==> config.mk <==
export PLATFORM = ihp-sg13g2
export DESIGN_NAME = rvc_asap_5pl_cr_resp
export DESIGN_NICKNAME = d
export VERILOG_FILES = /design/src/rtl/rvc_asap_pkg.sv /design/src/rtl/rvc_asap_debounce.sv /design/src/rtl/rvc_asap_5pl_cr_resp.sv
export SDC_FILE = /design/constraint.sdc
export NUM_CORES = 1
export LEC_CHECK = 0
export ABC_CLOCK_PERIOD_IN_PS = 2400
export BUFFER_PORTS_ARGS = -buffer_cell sg13g2_buf_2
export CELL_PAD_IN_SITES_DETAIL_PLACEMENT = 1
export CELL_PAD_IN_SITES_GLOBAL_PLACEMENT = 1
export CORE_AREA = 20 20 161 164
export CTS_BUF_LIST = sg13g2_buf_8 sg13g2_buf_16
export DETAILED_ROUTE_END_ITERATION = 8
export DIE_AREA = 0 0 181 184
export HOLD_SLACK_MARGIN = 0.05
export PLACE_DENSITY = 0.85
export SYNTH_ARGS = -nofsm -noshare
export SYNTH_HDL_FRONTEND = slang
export SYNTH_SLANG_ARGS = --single-unit
==> constraint.sdc <==
create_clock -name Clock -period 2.4 [get_ports Clock]
set_clock_uncertainty 0.05 [all_clocks]
set_input_delay 0.36 -clock Clock [delete_from_list [all_inputs] [get_ports Clock]]
set_output_delay 0.36 -clock Clock [all_outputs]
set_load 0.005 [all_outputs]
==> src/rtl/rvc_asap_pkg.sv <==
`default_nettype none
// +--------------------------------------------------------------------------+
// | Module  : rvc_asap_pkg                                                   |
// | Brief   : CR_MEM register offsets, window size and load alignment helper |
// | Revision: 1.0                                                            |
// +--------------------------------------------------------------------------+
package rvc_asap_pkg;

    localparam int CR_WIN_BITS = 6;

    localparam logic [3:0] CR_SEG7_0 = 4'h0;
    localparam logic [3:0] CR_SEG7_1 = 4'h1;
    localparam logic [3:0] CR_SEG7_2 = 4'h2;
    localparam logic [3:0] CR_SEG7_3 = 4'h3;
    localparam logic [3:0] CR_SEG7_4 = 4'h4;
    localparam logic [3:0] CR_SEG7_5 = 4'h5;
    localparam logic [3:0] CR_LED    = 4'h6;
    localparam logic [3:0] CR_BTN0   = 4'h7;
    localparam logic [3:0] CR_BTN1   = 4'h8;
    localparam logic [3:0] CR_SWITCH = 4'h9;
    localparam logic [3:0] CR_EVENT  = 4'hA;

    typedef struct packed {
        logic [5:0][6:0] seg7;
        logic [9:0]      led;
        logic [1:0]      evt;
    } t_cr_regs;

    // Pick the lowest enabled lane and right-align it; unknown patterns pass the raw word.
    function automatic logic [31:0] cr_load_align(input logic [31:0] w,
                                                  input logic [3:0]  be,
                                                  input logic        sx);
        logic [31:0] r;
        r = w;
        case (be)
            4'b0001: r = {{24{sx & w[7]}},  w[7:0]};
            4'b0010: r = {{24{sx & w[15]}}, w[15:8]};
            4'b0100: r = {{24{sx & w[23]}}, w[23:16]};
            4'b1000: r = {{24{sx & w[31]}}, w[31:24]};
            4'b0011: r = {{16{sx & w[15]}}, w[15:0]};
            4'b1100: r = {{16{sx & w[31]}}, w[31:16]};
            default: r = w;
        endcase
        return r;
    endfunction

endpackage
`default_nettype wire

==> src/rtl/rvc_asap_debounce.sv <==
`default_nettype none
// +--------------------------------------------------------------------------+
// | Module  : rvc_asap_debounce                                              |
// | Brief   : 2-flop synchronizer, plus debouncer when RVC_CR_DEBOUNCE_EN    |
// | Revision: 1.0                                                            |
// +--------------------------------------------------------------------------+
module rvc_asap_debounce #(
    parameter int DEBOUNCE_CYCLES = 500_000
) (
    input  logic Clock,
    input  logic Rst,
    input  logic i_raw,
    output logic o_clean
);
    logic r_meta;
    logic r_sync;

    always_ff @(posedge Clock) begin
        if (Rst) begin
            r_meta <= 1'b0;
            r_sync <= 1'b0;
        end else begin
            r_meta <= i_raw;
            r_sync <= r_meta;
        end
    end

`ifdef RVC_CR_DEBOUNCE_EN
    localparam int CNT_W = (DEBOUNCE_CYCLES > 1) ? $clog2(DEBOUNCE_CYCLES) : 1;
    localparam logic [CNT_W-1:0] C_CNT_LAST = CNT_W'(DEBOUNCE_CYCLES - 1);

    logic [CNT_W-1:0] r_cnt;
    logic             r_clean;

    always_ff @(posedge Clock) begin
        if (Rst) begin
            r_cnt   <= '0;
            r_clean <= 1'b0;
        end else if (r_sync == r_clean) begin
            r_cnt <= '0;
        end else if (r_cnt == C_CNT_LAST) begin
            r_clean <= r_sync;
            r_cnt   <= '0;
        end else if (r_cnt != '1) begin
            r_cnt <= r_cnt + 1'b1;
        end
    end

    assign o_clean = r_clean;
`else
    assign o_clean = r_sync;
`endif

endmodule
`default_nettype wire

==> src/rtl/rvc_asap_5pl_cr_resp.sv <==
`default_nettype none
// +--------------------------------------------------------------------------+
// | Module  : rvc_asap_5pl_cr_resp                                           |
// | Brief   : CR_MEM responder (SEG7/LED/BTN/SWITCH/EVENT); RVC_CR_DEBOUNCE_EN|
// |           enables button debouncing                                      |
// | Revision: 1.0                                                            |
// +--------------------------------------------------------------------------+
module rvc_asap_5pl_cr_resp
    import rvc_asap_pkg::*;
#(
    parameter logic [31:0] CR_BASE         = 32'h00FE_0000,
    parameter int          DEBOUNCE_CYCLES = 500_000
) (
    input  logic        Clock,
    input  logic        Rst,
    input  logic [31:0] AluOut,
    input  logic [31:0] RegRdData2,
    input  logic [3:0]  CtrlDMemByteEn,
    input  logic        CtrlDMemWrEn,
    input  logic        SelDMemWb,
    input  logic        CtrlSignExt,
    output logic [31:0] CrRdDataQ104H,
    output logic        CrHitQ104H,
    input  logic        Button_0,
    input  logic        Button_1,
    input  logic [9:0]  Switch,
    output logic [6:0]  SEG7_0,
    output logic [6:0]  SEG7_1,
    output logic [6:0]  SEG7_2,
    output logic [6:0]  SEG7_3,
    output logic [6:0]  SEG7_4,
    output logic [6:0]  SEG7_5,
    output logic [9:0]  LED
);
    t_cr_regs    r_regs;
    logic [9:0]  r_sw_meta;
    logic [9:0]  r_sw_sync;
    logic [1:0]  r_btn_prev;
    logic [31:0] r_rd_data;
    logic        r_hit;

    logic        w_btn0;
    logic        w_btn1;
    logic        w_hit;
    logic [3:0]  w_off;
    logic [31:0] w_rd_word;
    logic [1:0]  w_evt_set;
    logic [1:0]  w_evt_clr;
    logic        w_wr;

    assign w_hit = (AluOut[31:CR_WIN_BITS] == CR_BASE[31:CR_WIN_BITS]);
    assign w_off = AluOut[CR_WIN_BITS-1:2];
    assign w_wr  = w_hit & CtrlDMemWrEn;

    logic w_unused_ok;
    assign w_unused_ok = &{1'b0, AluOut[1:0], RegRdData2[31:16], CR_BASE[CR_WIN_BITS-1:0]};

    rvc_asap_debounce #(.DEBOUNCE_CYCLES(DEBOUNCE_CYCLES)) u_btn0 (
        .Clock   (Clock),
        .Rst     (Rst),
        .i_raw   (Button_0),
        .o_clean (w_btn0)
    );

    rvc_asap_debounce #(.DEBOUNCE_CYCLES(DEBOUNCE_CYCLES)) u_btn1 (
        .Clock   (Clock),
        .Rst     (Rst),
        .i_raw   (Button_1),
        .o_clean (w_btn1)
    );

    assign w_evt_set = {w_btn1, w_btn0} & ~r_btn_prev;
    assign w_evt_clr = (w_wr && w_off == CR_EVENT && CtrlDMemByteEn[0]) ? RegRdData2[1:0] : 2'b00;

    always_comb begin
        w_rd_word = 32'h0;
        for (int i = 0; i < 6; i++) begin
            if (w_off == 4'(i)) w_rd_word = {25'h0, r_regs.seg7[i]};
        end
        case (w_off)
            CR_LED:    w_rd_word = {22'h0, r_regs.led};
            CR_BTN0:   w_rd_word = {31'h0, w_btn0};
            CR_BTN1:   w_rd_word = {31'h0, w_btn1};
            CR_SWITCH: w_rd_word = {22'h0, r_sw_sync};
            CR_EVENT:  w_rd_word = {30'h0, r_regs.evt};
            default:   ;
        endcase
    end

    always_ff @(posedge Clock) begin
        if (Rst) begin
            r_regs.seg7 <= {6{7'h7F}};
            r_regs.led  <= 10'h0;
            r_regs.evt  <= 2'b00;
            r_sw_meta   <= 10'h0;
            r_sw_sync   <= 10'h0;
            r_btn_prev  <= 2'b00;
            r_rd_data   <= 32'h0;
            r_hit       <= 1'b0;
        end else begin
            r_sw_meta  <= Switch;
            r_sw_sync  <= r_sw_meta;
            r_btn_prev <= {w_btn1, w_btn0};
            // Set is OR'ed after the clear so a simultaneous press is never lost.
            r_regs.evt <= (r_regs.evt & ~w_evt_clr) | w_evt_set;

            if (w_wr) begin
                for (int i = 0; i < 6; i++) begin
                    if (w_off == 4'(i) && CtrlDMemByteEn[0]) r_regs.seg7[i] <= RegRdData2[6:0];
                end
                if (w_off == CR_LED) begin
                    if (CtrlDMemByteEn[0]) r_regs.led[7:0] <= RegRdData2[7:0];
                    if (CtrlDMemByteEn[1]) r_regs.led[9:8] <= RegRdData2[9:8];
                end
            end

            if (w_hit && SelDMemWb) begin
                r_hit     <= 1'b1;
                r_rd_data <= cr_load_align(w_rd_word, CtrlDMemByteEn, CtrlSignExt);
            end else begin
                r_hit     <= 1'b0;
                r_rd_data <= 32'h0;
            end
        end
    end

    assign CrRdDataQ104H = r_rd_data;
    assign CrHitQ104H    = r_hit;
    assign SEG7_0        = r_regs.seg7[0];
    assign SEG7_1        = r_regs.seg7[1];
    assign SEG7_2        = r_regs.seg7[2];
    assign SEG7_3        = r_regs.seg7[3];
    assign SEG7_4        = r_regs.seg7[4];
    assign SEG7_5        = r_regs.seg7[5];
    assign LED           = r_regs.led;

endmodule
`default_nettype wire

== Yosys cells after proc, flatten, opt, wreduce, memory -nomap -nowiden ==
Index checks and enable logic that the tools add are counted.

* Flip-flop bits (word level): 113
* Input bits: 85
* Output and inout bits: 85
* Word-level logic and storage cells: 75

* Eq/ne operators: 17
* Muxes and demuxes: 10
* Bitwise gates (word level): 11
* Reduce and logical (&&, ||, !) cells: 19

{| class="wikitable"
|+ Operators with widths
! kind !! count
|-
| $pmux W32 S6 || 1
|-
| $pmux W32 S5 || 1
|-
| $mux W32 || 4
|-
| $eq A26 B18 Y1 const B || 1
|-
| $eq A4 B3 Y1 const B || 5
|-
| $eq A4 B4 Y1 const B || 5
|-
| $eq A4 B2 Y1 const B || 4
|-
| $mux W7 || 2
|-
| $reduce_and A2 Y1 || 6
|-
| $logic_and A1 B1 Y1 || 9
|-
| $eq A4 B1 Y1 const B || 2
|-
| $reduce_and A3 Y1 || 2
|-
| $and A1 B1 Y1 || 5
|-
| $and A2 B2 Y2 || 2
|-
| $logic_not A4 Y1 || 1
|-
| $not A2 Y2 || 2
|-
| $mux W2 || 1
|-
| $or A2 B2 Y2 || 1
|-
| $reduce_or A2 Y1 || 1
|-
| $mux W1 || 1
|-
| $not A1 Y1 || 1
|}

== Logic depth before layout (Yosys ltp) ==
Gate-level depths: netlist of the first run.

* Word-level depth: 10
* Gate-level depth with buffers: 8
* Depth with buffers taken out: 6

== By module ==
From an unflattened synthesis of the first run, not the netlist that was laid out.

* Cell total of the unflattened synthesis: 519
* Area, all modules: 8,797.4 µm²

{| class="wikitable"
|+ Modules (own cells, without submodules)
! module !! times used !! cells each !! area an instance (µm²) !! sequential area each (µm²)
|-
| rvc_asap_5pl_cr_resp || 1 || 509 || 8,550.6 || 4,311.0
|-
| rvc_asap_debounce || 2 || 5 || 123.4 || 98.0
|}

== Worst setup path after synthesis of the first run ==
No wires, ideal clock.

* Path type: in2reg
* From: input AluOut[11]
* To: register r_regs, in the netlist SEG7_2[0]
* Setup time: 0.118 ns
* Arrival time: 1.396 ns
* Data required time: 2.232 ns
* Slack: 0.836 ns
* Cell stages on the path: 7
* Path buffers: 1
* Path through: nor4_2 nand3_1 nor4_2 and3_2 nand3_1 buf_4 mux2_1

* Cells in the longest elaborated chain, start to end: 3

{| class="wikitable"
|+ Ends and longest elaborated chain
! element !! line !! RTL
|-
| from (decl) || rvc_asap_5pl_cr_resp.sv:16 || <nowiki>input logic [31:0] AluOut,</nowiki>
|-
| $eq A26 B18 Y1 || rvc_asap_5pl_cr_resp.sv:51 || <nowiki>assign w_hit = (AluOut[31:CR_WIN_BITS] == CR_BASE[31:CR_WIN_BITS]);</nowiki>
|-
| $and A1 B1 Y1 || rvc_asap_5pl_cr_resp.sv:53 || <nowiki>assign w_wr = w_hit & CtrlDMemWrEn;</nowiki>
|-
| $reduce_and A2 Y1 (no source line) || n/a ||
|-
| to (decl) || rvc_asap_5pl_cr_resp.sv:35 || <nowiki>t_cr_regs r_regs;</nowiki>
|}

Every way passes these cells.
A chain may end at the register's enable or synchronous reset.

== Final worst setup path of the first run ==
* From: input AluOut[11]
* To: register r_regs, in the netlist LED[5]

* Cells in the longest elaborated chain, start to end: 3

{| class="wikitable"
|+ Ends and longest elaborated chain
! element !! line
|-
| $eq A26 B18 Y1 || rvc_asap_5pl_cr_resp.sv:51
|-
| $and A1 B1 Y1 || rvc_asap_5pl_cr_resp.sv:53
|-
| $reduce_and A3 Y1 (no source line) || n/a
|}

Every way passes these cells.

==> summary.md, run 1 <==
| Metric | Value |
|---|---|
| Failing checks | max-fanout violations |
| Critical Path AT | approximately 1.8 ns |
| Row cnt | 37 |
| Starting Density | 0.4376 |
| H-tree levels | 4 |
| Crit path max-delay cell type | nor4_2 |
| Multi-input gate area | roughly 3300 sq um |
| Max clock buf depth | 2 |
| Top cells by count, synth | buf_1 (93), dfrbpq_1 (92), mux2_1 (58), or2_1 (53), nor2b_1 (49) |
| # clock sinks | ~90 |
| Fill cells | 1297 |
| Worst min path class | in2reg |
| CP startpoint | AluOut[11] |
| RD Place Congestion | between 0.6 and 0.7 |
| DR iter-0 viols | about 230 |
| Vias per inst | 5.478 |
| Setup violations, final | 0 |
| Worst Path Required | about 2.5 ns |
| Setup_tns | 0 ns |
| Prevailing post-synth register cell | dfrbpq_1 |
| Count of cell types in the netlist | 28 |
| Startpoint Class | input port |
| Core area | about 20000 sq um |
| Compound-Gate Fraction of Synth Area | 0.05453 |
| Synth warn | 1 |
| Fin crit period | approximately 1.7 ns |
| Crit-path cells | buf_2 -> nor4_2 -> nand3_1 -> nor4_2 -> nand4_1 -> buf_1 -> mux2_1 -> nor2b_1 |
| Cts bufs inserted | 17 |
| Hold-fix buffers, CTS | 0 |
| Die Wd | about 180 um |
| Antenna-violating nets left | 0 |
| Die Y | 184 um |
| Initial antenna violation count | 0 |
| Vias post-DR | between 3000 and 4000 |
| Post-synthesis area per instance | about 18 sq um |
| Post-synthesis simple-gate area fraction | 0.1906 |
| FF-to-FF path depth | 6 |
| Sequential share of the synthesized area | 0.5236 |
| Fin crit share | 0.6956 |
| Die Area | approximately 33000 sq um |
| Wirelength per Cell | ~31 um |
| Final Cell Area | around 11000 sq um |
| Drt pass-1 iters | 4 |
| GRT Residual Overflow | 0 |
| Max-Slew Margin vs Limit | 0.8563 |
| Port bufs | 145 |
| CP max FO | 7 |
| Global-route wire length before repair | about 30000 um |
| Clock Latency Late Sink | between 0.2 and 0.3 ns |
| Reg2reg end | CrRdDataQ104H[1]$_SDFF_PP0_ |
| Ant diodes | 0 |
| Area Overhead vs Synth | 25.25% |
| Worst Tran Pin Value | ~0.36 ns |
| Share of cells above drive strength 1 | 0.2467 |
| Crit. End Element | flip-flop |
| Pwr Density | 337.2 nW/um^2 |
| # Taps | 0 |
| Final hold vios | 0 |
| Post-CTS Setup Inserts | 0 |
| CTS tree | done |
| Synth area leaders | dfrbpq_1 (52%), mux2_1 (12%), buf_1 (7.8%) |
| RSZ-0062 raised after global routing | false |
| Min Hold Slack | approximately 0.16 ns |
| Clock slew at reported path FFs | ~0.03 ns |
| Count of pins over their slew limit | 0 |
| Max-fanout violation count | 1 |
| Most used cell, CP | nor4_2 |
| Placed wire-length estimate | 16750 um |
| Main combinational cell family by area after synthesis | simple AND/OR/NAND/NOR gates |
| Synth top area share | 0.5236 |
| Largest net degree at the start of global routing | 17 |
| Maxcap violations | 0 |
| Synth area leader | dfrbpq_1 |
| Count leader, synth | buf_1 |
| LEAKAGE | about 0.56 uW |
| Worst vdd ir | between 3 and 4 mV |
| GRT Total Usage | 0.08548 |
| Status | finished with violations |
| # DRC | 0 |
| Register area | between 4000 and 5000 sq um |
| Number of global-route vias before repair | between 3000 and 4000 |
| #FFs+latches synth | 92 |
| Final net count | 756 |
| Worst R2R Setup Slack | 1.42 ns |
| Post-cts sizing count | 0 |
| # IOs | 170 |
| Syn Inst Count | just under 500 |
| CP endpoint | LED[5]$_SDFFE_PP0P_ |
| Mux share of post-synthesis cell area | 0.1311 |
| CP Class | in2reg |
| Fmax achieved | between 500 and 600 MHz |
| DP Area | 10010 sq um |
| Area of the mapped netlist | 8608 sq um |
| Root Driver | buf_8 |
| Worst r2r src | SEG7_2[1]$_SDFFE_PP1P_ |
| Post-synthesis xor/xnor area fraction | 0.001686 |
| Crit-path max cell delay | 0.35 ns |
| Final wirelength | 21110 um |
-- area by class of cell --
class | count | share of cell area
Clock buffer | 17 | 0.06950
Clock inverter | 4 | 0.002020
Inverter | 6 | 0.003029
Multi-Input combinational cell | 285 | 0.3017
Sequential cell | 92 | 0.4180
Tie cell | 92 | 0.06193
Timing Repair Buffer | 177 | 0.1437
-- flip-flops by register name (all words and copies together) (netlist names) --
register,cells
u_btn0.o_clean,1
SEG7_1,7
LED,10
r_sw_sync,10
CrRdDataQ104H,11
SEG7_4,7
r_sw_meta,10
SEG7_5,7
SEG7_3,7
r_btn_prev,2
r_regs,2
u_btn0.r_meta,1
SEG7_0,7
CrHitQ104H,1
SEG7_2,7
u_btn1.r_meta,1
u_btn1.o_clean,1
-- per-layer routing --
layer | wire (um) | track usage
Metal2 | 12030 | 0.2372
Metal3 | 8513 | 0.1197
Metal4 | 570 | 0
Metal5 | 0 | 0
-- power by group --
part           internal [uW]  switching [uW]
Clock                   1000             473
Sequential              1990            4.30
Combinational           67.0            93.6
Total                   3060             571
-- stage by stage --
stage	util	total power [uW]	cells	setup slack (ns)
after floorplan	-	2106	579	0.8362
after detailed placement	0.5089	2170	652	0.4077
after global routing	0.5481	3736	673	0.5715
after global placement	0.5089	2165	652	0.4275
final	0.5481	3635	673	0.7305
after CTS	0.5481	3652	673	0.7133
-- how the worst min path moves through the flow --
stage,startpoint,to,slack [ns],cells past startpoint
after floorplan,r_sw_meta[0]$_SDFF_PP0_,r_sw_sync[0]$_SDFF_PP0_,0.20,1
after global placement,r_sw_meta[2]$_SDFF_PP0_,r_sw_sync[2]$_SDFF_PP0_,0.20,1
after detailed placement,r_sw_meta[5]$_SDFF_PP0_,r_sw_sync[5]$_SDFF_PP0_,0.20,1
after CTS,Switch[5],r_sw_meta[5]$_SDFF_PP0_,0.14,2
after global routing,Switch[9],r_sw_meta[9]$_SDFF_PP0_,0.13,2
final,Switch[9],r_sw_meta[9]$_SDFF_PP0_,0.16,2
-- cell usage in the layout, fill, tap and decap left out, types with 13 or more instances in the layout --
cell / netlist / final
buf_2: 5 / 146
nor2_1: 13 / 13
o21ai_1: 14 / 14
buf_1: 93 / 31
mux2_1: 58 / 58
tiehi: 1 / 92
buf_16: 0 / 16
a22oi_1: 15 / 15
nand3_1: 18 / 18
nor2b_1: 49 / 49
or2_1: 53 / 53
dfrbpq_1: 92 / 92
-- worst max-delay path, delay by kind of cell --
kind / cells / cell delay (ns)
and+or+nand+nor: 5 / 0.96
buffers and inverters: 2 / 0.27
muxes: 1 / 0.18
-- logic make-up (layout without fill, tap and decap cells) --
family | count (synthesis) | in the layout
other cells | 1 | 92
simple gates | 178 | 178
compound gates | 46 | 46
mux | 60 | 60
xor+xnor | 1 | 1
buf+inv | 110 | 204
flops | 92 | 92
Power figures use the tool's default switching activity.
==> inputs of run 2 (changes only) <==
- ABC_CLOCK_PERIOD_IN_PS: 2400 -> 1400
- CORE_AREA: 20 20 161 164 -> 20 20 174 177
- DIE_AREA: 0 0 181 184 -> 0 0 194 197
- PLACE_DENSITY: 0.85 -> 0.76
- clock period: 2.4 -> 1.4 ns (I/O delays scaled with it)
==> summary.md, run 2 (synthesized netlist as in run 1, its figures left out) <==
| Metric | Value |
|---|---|
| Status | finished with violations (unchanged) |
| Failing checks | max-fanout violations (unchanged) |
| Row cnt | 40 (was 37) |
| Area Overhead vs Synth | 31.37% (was 25.25%) |
| Min Hold Slack | 0.1013 ns (was 0.1642 ns) |
| Global-route wire length before repair | 30820 um (was 30800 um) |
| Final wirelength | 21590 um (was 21110 um) |
| Max-Slew Margin vs Limit | 0.9169 (was 0.8563) |
| Count of pins over their slew limit | 0 (unchanged) |
| H-tree levels | 4 (unchanged) |
| DR iter-0 viols | 147 (was 231) |
| # IOs | 170 (unchanged) |
| Pwr Density | 553.4 nW/um^2 (was 337.2 nW/um^2) |
| Worst hold path stage count | 4 (was 2) |
| RD Place Congestion | 0.5560 (was 0.6116) |
| Clock Latency Late Sink | 0.30 ns (was 0.29 ns) |
| Max reg flops | 11 (unchanged) |
| Metal4 wire len | 168 um (was 570 um) |
| Most frequent cells in the layout | buf_2 (150), dfrbpq_1 (92), tiehi (92) (was buf_2 (146), dfrbpq_1 (92), tiehi (92)) |
| FF-to-FF path depth | 6 (unchanged) |
| Ant diodes | 0 (unchanged) |
| Port bufs | 145 (unchanged) |
| Critical Path AT | 1.43 ns (was 1.78 ns) |
| Wirelength per Cell | 30.33 um (was 31.37 um) |
| LEAKAGE | 0.7499 uW (was 0.5570 uW) |
| Die Y | 197 um (was 184 um) |
| Share of cells above drive strength 1 | 0.2570 (was 0.2467) |
| Worst min path class | in2reg (unchanged) |
| Cells after DPL | 672 (was 652) |
| Max clock buf depth | 2 (unchanged) |
| # Taps | 0 (unchanged) |
| CP max FO | 7 (unchanged) |
| Register area | 4507 sq um (unchanged) |
| Hold Crit Endpoint | CrRdDataQ104H[1]$_SDFF_PP0_ (was r_sw_meta[9]$_SDFF_PP0_) |
| Crit. End Element | flip-flop (unchanged) |
| Metal2 wire length | 12350 um (was 12030 um) |
| Worst r2r src | SEG7_2[1]$_SDFFE_PP1P_ (unchanged) |
| Antenna-violating nets left | 0 (unchanged) |
| # clock sinks | 92 (unchanged) |
| Fin crit share | 0.9276 |
| Core area | 23220 sq um (was 19670 sq um) |
| Placed wire-length estimate | 17710 um (was 16750 um) |
| Vias per inst | 5.225 (was 5.478) |
| Starting Density | 0.3706 (was 0.4376) |
| Number of global-route vias before repair | 3938 (was 3823) |
| Startpoint Class | input port (unchanged) |
| Most common cell after layout, fill and taps aside | buf_2 (unchanged) |
| Reg2reg end | CrRdDataQ104H[1]$_SDFF_PP0_ (unchanged) |
| Initial antenna violation count | 0 (unchanged) |
| Fmax achieved | 770.0 MHz |
| Crit-path cells | buf_2 -> nor4_1 -> nand3_1 -> nor4_2 -> buf_8 -> nand4_1 -> buf_4 -> buf_1 -> mux2_1 -> nor2b_1 (was buf_2 -> nor4_2 -> nand3_1 -> nor4_2 -> nand4_1 -> buf_1 -> mux2_1 -> nor2b_1) |
| Fill cells | 1577 (was 1297) |
| GRT Total Usage | 0.07459 (was 0.08548) |
| Final non-filler cell total | 712 (was 673) |
| GRT Residual Overflow | 0 (unchanged) |
| Max-fanout violation count | 1 (unchanged) |
| Clock slew at reported path FFs | 0.03 ns (about the same) |
| # DRC | 0 (unchanged) |
| CTS tree | done (unchanged) |
| Root Driver | buf_8 (unchanged) |
| Fin crit period | ~1.3 ns |
| Worst R2R Setup Slack | 0.41 ns (was 1.42 ns) |
| Final hold vios | 0 (unchanged) |
| Cts bufs inserted | 17 (unchanged) |
| Multi-input gate area | 3271 sq um (was 3253 sq um) |
| RSZ-0062 raised after global routing | false (unchanged) |
| Worst Tran Pin Value | 0.2083 ns (was 0.3602 ns) |
| Routed wl Metal3 | 9079 um (was 8513 um) |
| CP Class | in2reg (unchanged) |
| Min-delay src | CtrlDMemByteEn[2] (was Switch[9]) |
| Drt pass-1 iters | 4 (unchanged) |
| Crit-path max cell delay | 0.19 ns (was 0.35 ns) |
| Worst vdd ir | 13.35 mV (was 3.156 mV) |
| Worst Path Required | 1.53 ns (was 2.51 ns) |
| Maxcap violations | 0 (unchanged) |
| Final net count | 795 (was 756) |
| Die Area | 38220 sq um (was 33300 sq um) |
| Die Wd | 194 um (was 181 um) |
| Crit path max-delay cell type | nor4_2 (unchanged) |
| Largest net degree at the start of global routing | 23 (was 17) |
| Setup violations, final | 0 (unchanged) |
| Vias post-DR | 3720 (was 3687) |
run 2: cell count changes in the layout (fill, tap and decap cells not counted), sizes merged:
cell | before | now
dlygate4sd3 | 0 | 14
buf | 194 | 219
run 2: layout make-up:
type | instances | share of cell area
flip-flops and latches | 92 | 0.3986
multi-input cells | 285 | 0.2893
repair buffers | 216 | 0.1820
clock buffers | 17 | 0.06627
tie cells | 92 | 0.05905
inverters | 6 | 0.002888
clock inverters | 4 | 0.001926
run 2: how the worst max path moves through the flow:
stage                                       startpoint                          end  slack [ns]  depth (start not counted)
final                                       AluOut[12]          LED[1]$_SDFFE_PP0P_        0.10                         10
after global routing      CrRdDataQ104H[30]$_SDFF_PP0_            CrRdDataQ104H[12]        0.01                          4
after CTS                                   AluOut[28]       SEG7_1[1]$_SDFFE_PP1P_        0.11                          9
after detailed placement                    AluOut[11]       SEG7_1[1]$_SDFFE_PP1P_       -0.20                          9
after global placement                      AluOut[11]  CrRdDataQ104H[6]$_SDFF_PP0_       -0.16                          9
after floorplan                             AluOut[11]       SEG7_2[6]$_SDFFE_PP1P_      -0.002                          7
run 2: routing by layer:
layer   global-route usage  part of all wire  vias to the layer above
Metal1                   -                 -                     2004
Metal2              0.1956              0.57                     1677
Metal3              0.1108              0.42                       39
Metal4           0.0002298            0.0078                        0
Metal5                   0                 0                        -
run 2: stage by stage:
step,area (sq um),total power (uW),utilization,setup TNS [ns],setup slack (ns)
after floorplan,9268,3610,-,-0.01523,-0.002177
after global placement,10250,3730,0.4415,-7.358,-0.1574
after detailed placement,10250,3739,0.4415,-9.418,-0.1959
after CTS,11240,6293,0.4838,0,0.1148
after global routing,11310,6433,0.4869,0,0.009898
final,11310,6257,0.4869,0,0.1013
run 2: critical path, delay by kind of cell:
family | cells | cell delay (ns)
buffers and inverters | 4 | 0.41
muxes | 1 | 0.13
and+or+nand+nor | 5 | 0.69
run 2: timing repair:
item | 4_1_cts | 5_1_grt
hold buffers | 13 | 1
setup endpoints to repair | 0 | 3
setup buffers | 0 | 1
hold endpoints to repair | 13 | 1
resized for setup | 0 | 3
run 2: power breakdown:
group | internal [uW] | switching, uW | total [uW]
clock network | 1720 | 794 | 2510
registers | 3420 | 6.49 | 3430
logic | 148 | 170 | 318
==> inputs of run 3 (changes only) <==
- CTS_CLUSTER_DIAMETER: default -> 120
- RECOVER_POWER: default -> 50
==> summary.md, run 3 (synthesized netlist as in run 1, its figures left out) <==
| Metric | Value |
|---|---|
| Die Area | 38220 sq um (unchanged) |
| Max reg flops | 11 (unchanged) |
| Core area | 23220 sq um (unchanged) |
| Largest net degree at the start of global routing | 23 (unchanged) |
| Clock power share | 0.402 (about the same) |
| Final wirelength | 21590 um (about the same) |
| Initial antenna violation count | 0 (unchanged) |
| Vias post-DR | 3721 (was 3720) |
| Worst Tran Pin Value | 0.2298 ns (was 0.2083 ns) |
| Startpoint Class | input port (unchanged) |
| Most frequent cells in the layout | buf_1 (105), dfrbpq_1 (92), tiehi (92) (was buf_2 (150), dfrbpq_1 (92), tiehi (92)) |
| Final WS setup | 0.1012 ns (was 0.1013 ns) |
| Cts bufs inserted | 17 (unchanged) |
| Metal2 wire length | 12250 um (was 12350 um) |
| Max clock buf depth | 2 (unchanged) |
| Metal4 wire len | 263 um (was 168 um) |
| Metal4 Resource Use GR | 0.0002298 (unchanged) |
| Net Sw Frac | 0.1556 (was 0.1552) |
| Root Driver | buf_8 (unchanged) |
| Global-route wire length before repair | 30820 um (unchanged) |
| Cell-internal power | 5285 uW (about the same) |
| CTS tree | done (unchanged) |
| Most common cell after layout, fill and taps aside | buf_1 (was buf_2) |
| RSZ-0062 raised after global routing | false (unchanged) |
| Pwr Density | 559.2 nW/um^2 (was 553.4 nW/um^2) |
| Min-delay src | CtrlDMemByteEn[2] (unchanged) |
| GRT Max-Usage Layer | Metal2 (unchanged) |
| LEAKAGE | 0.7501 uW (was 0.7499 uW) |
| # IOs | 170 (unchanged) |
| Final non-filler cell total | 712 (unchanged) |
| Worst hold path stage count | 4 (unchanged) |
| Final hold vios | 0 (unchanged) |
| Hold Crit Endpoint | CrRdDataQ104H[1]$_SDFF_PP0_ (unchanged) |
| Final net count | 795 (unchanged) |
| Worst r2r src | SEG7_2[1]$_SDFFE_PP1P_ (unchanged) |
| Worst R2R Setup Slack | 0.41 ns (about the same) |
| Max-Slew Margin vs Limit | 0.9084 (was 0.9169) |
| Ant diodes | 0 (unchanged) |
| # Taps | 0 (unchanged) |
| Clock Latency Late Sink | 0.30 ns (about the same) |
| Crit. End Element | flip-flop (unchanged) |
| Final core occ | 0.4820 (was 0.4869) |
| Fmax achieved | 769.9 MHz (was 770.0 MHz) |
| Sequential Power Share | 0.547 (was 0.548) |
| Fin crit share | 0.9277 (was 0.9276) |
| Drt pass-1 iters | 4 (unchanged) |
| Vias per inst | 5.226 (was 5.225) |
| Antenna-violating nets left | 0 (unchanged) |
| Cells after DPL | 672 (unchanged) |
| RD Place Congestion | 0.5560 (unchanged) |
| Number of global-route vias before repair | 3938 (unchanged) |
| Failing checks | max-fanout violations (unchanged) |
| H-tree levels | 4 (unchanged) |
| # clock sinks | 92 (unchanged) |
| Port bufs | 145 (unchanged) |
| DR iter-0 viols | 155 (was 147) |
| NetSw | 974.2 uW (was 971.4 uW) |
| GR Layer Usage Metal2 | 0.1956 (unchanged) |
| CP Class | in2reg (unchanged) |
| Count of pins over their slew limit | 0 (unchanged) |
| Die Y | 197 um (unchanged) |
| Worst vdd ir | 13.37 mV (was 13.35 mV) |
| Setup violations, final | 0 (unchanged) |
| Area Overhead vs Synth | 30.04% (was 31.37%) |
| GRT Residual Overflow | 0 (unchanged) |
| Share of cells above drive strength 1 | 0.1685 (was 0.2570) |
| Starting Density | 0.3706 (unchanged) |
| Placed wire-length estimate | 17710 um (unchanged) |
| Max-fanout violation count | 1 (unchanged) |
| Setup WS pre-CTS | -0.1959 ns (unchanged) |
| CP max FO | 7 (unchanged) |
| Reg2reg end | CrRdDataQ104H[1]$_SDFF_PP0_ (unchanged) |
| FF-to-FF path depth | 6 (unchanged) |
| Worst min path class | in2reg (unchanged) |
| Die Wd | 194 um (unchanged) |
| GR Metal3 Demand/Resource | 0.1108 (unchanged) |
| Wirelength per Cell | 30.32 um (was 30.33 um) |
| GRT Total Usage | 0.07459 (unchanged) |
| Maxcap violations | 0 (unchanged) |
| Power share of the combinational group | 0.051 (about the same) |
| # DRC | 0 (unchanged) |
| Routed wl Metal3 | 9075 um (was 9079 um) |
| Clock slew at reported path FFs | 0.03 ns (about the same) |
| Critical Path AT | 1.43 ns (about the same) |
| Worst Path Required | 1.53 ns (about the same) |
| Fin crit period | 1.299 ns (about the same) |
| Status | finished with violations (unchanged) |
| Row cnt | 40 (unchanged) |
-- run 3: worst max path at each step --
| stage | from | slack, ns | to |
|---|---|---|---|
| floorplan | AluOut[11] | -0.002 | SEG7_2[6]$_SDFFE_PP1P_ |
| global placement | AluOut[11] | -0.16 | CrRdDataQ104H[6]$_SDFF_PP0_ |
| detailed placement | AluOut[11] | -0.20 | SEG7_1[1]$_SDFFE_PP1P_ |
| CTS | AluOut[28] | 0.11 | SEG7_1[1]$_SDFFE_PP1P_ |
| global route | CrRdDataQ104H[30]$_SDFF_PP0_ | 0.01 | CrRdDataQ104H[12] |
| finish | AluOut[12] | 0.10 | LED[1]$_SDFFE_PP0P_ |
-- run 3: power by group through the flow --
stage	combinational (uW)	sequential, uW	clock, uW
floorplan	158	3450	0
CTS	309	3430	2560
global route	350	3430	2660
detailed placement	285	3450	0
finish	318	3430	2520
global placement	276	3450	0
-- run 3: timing repair --
item,CTS,global route
hold endpoints to repair,13,1
hold buffers,13,1
gates resized for setup,0,3
setup endpoints to repair,0,3
setup buffers,0,1
-- run 3: layout make-up --
| cell class | instances | area (sq um) |
|---|---|---|
| inverters | 6 | 32.66 |
| fillers | 1605 | 12030 |
| flip-flops and latches | 92 | 4507 |
| multi-input cells | 285 | 3271 |
| clock inverters | 4 | 21.77 |
| clock buffers | 17 | 749.3 |
| tie cells | 92 | 667.7 |
| repair buffers | 216 | 1943 |
-- run 3: through the flow --
step	total power, uW	setup TNS [ns]	hold slack [ns]	area (sq um)
2_1_floorplan	3610	-0.01523	0.1964	9268
3_3_place_gp	3730	-7.358	0.1997	10250
3_5_place_dp	3739	-9.418	0.1992	10250
4_1_cts	6293	0	0.07932	11240
5_1_grt	6433	0	0.07064	11190
6_report	6260	0	0.1005	11190
-- run 3: per-layer routing --
| metal | vias to the layer above | part of all wire |
|---|---|---|
| Metal1 | 2002 | - |
| Metal2 | 1682 | 0.57 |
| Metal3 | 37 | 0.42 |
| Metal4 | 0 | 0.012 |
| Metal5 | - | 0 |
-- run 3: worst max-delay path, cell delays in order --
cell     delay, ns
buf_2         0.06
nor4_1        0.15
nand3_1       0.14
nor4_2        0.19
buf_8         0.13
nand4_1       0.12
buf_4         0.14
buf_1         0.08
mux2_1        0.13
nor2b_1       0.09
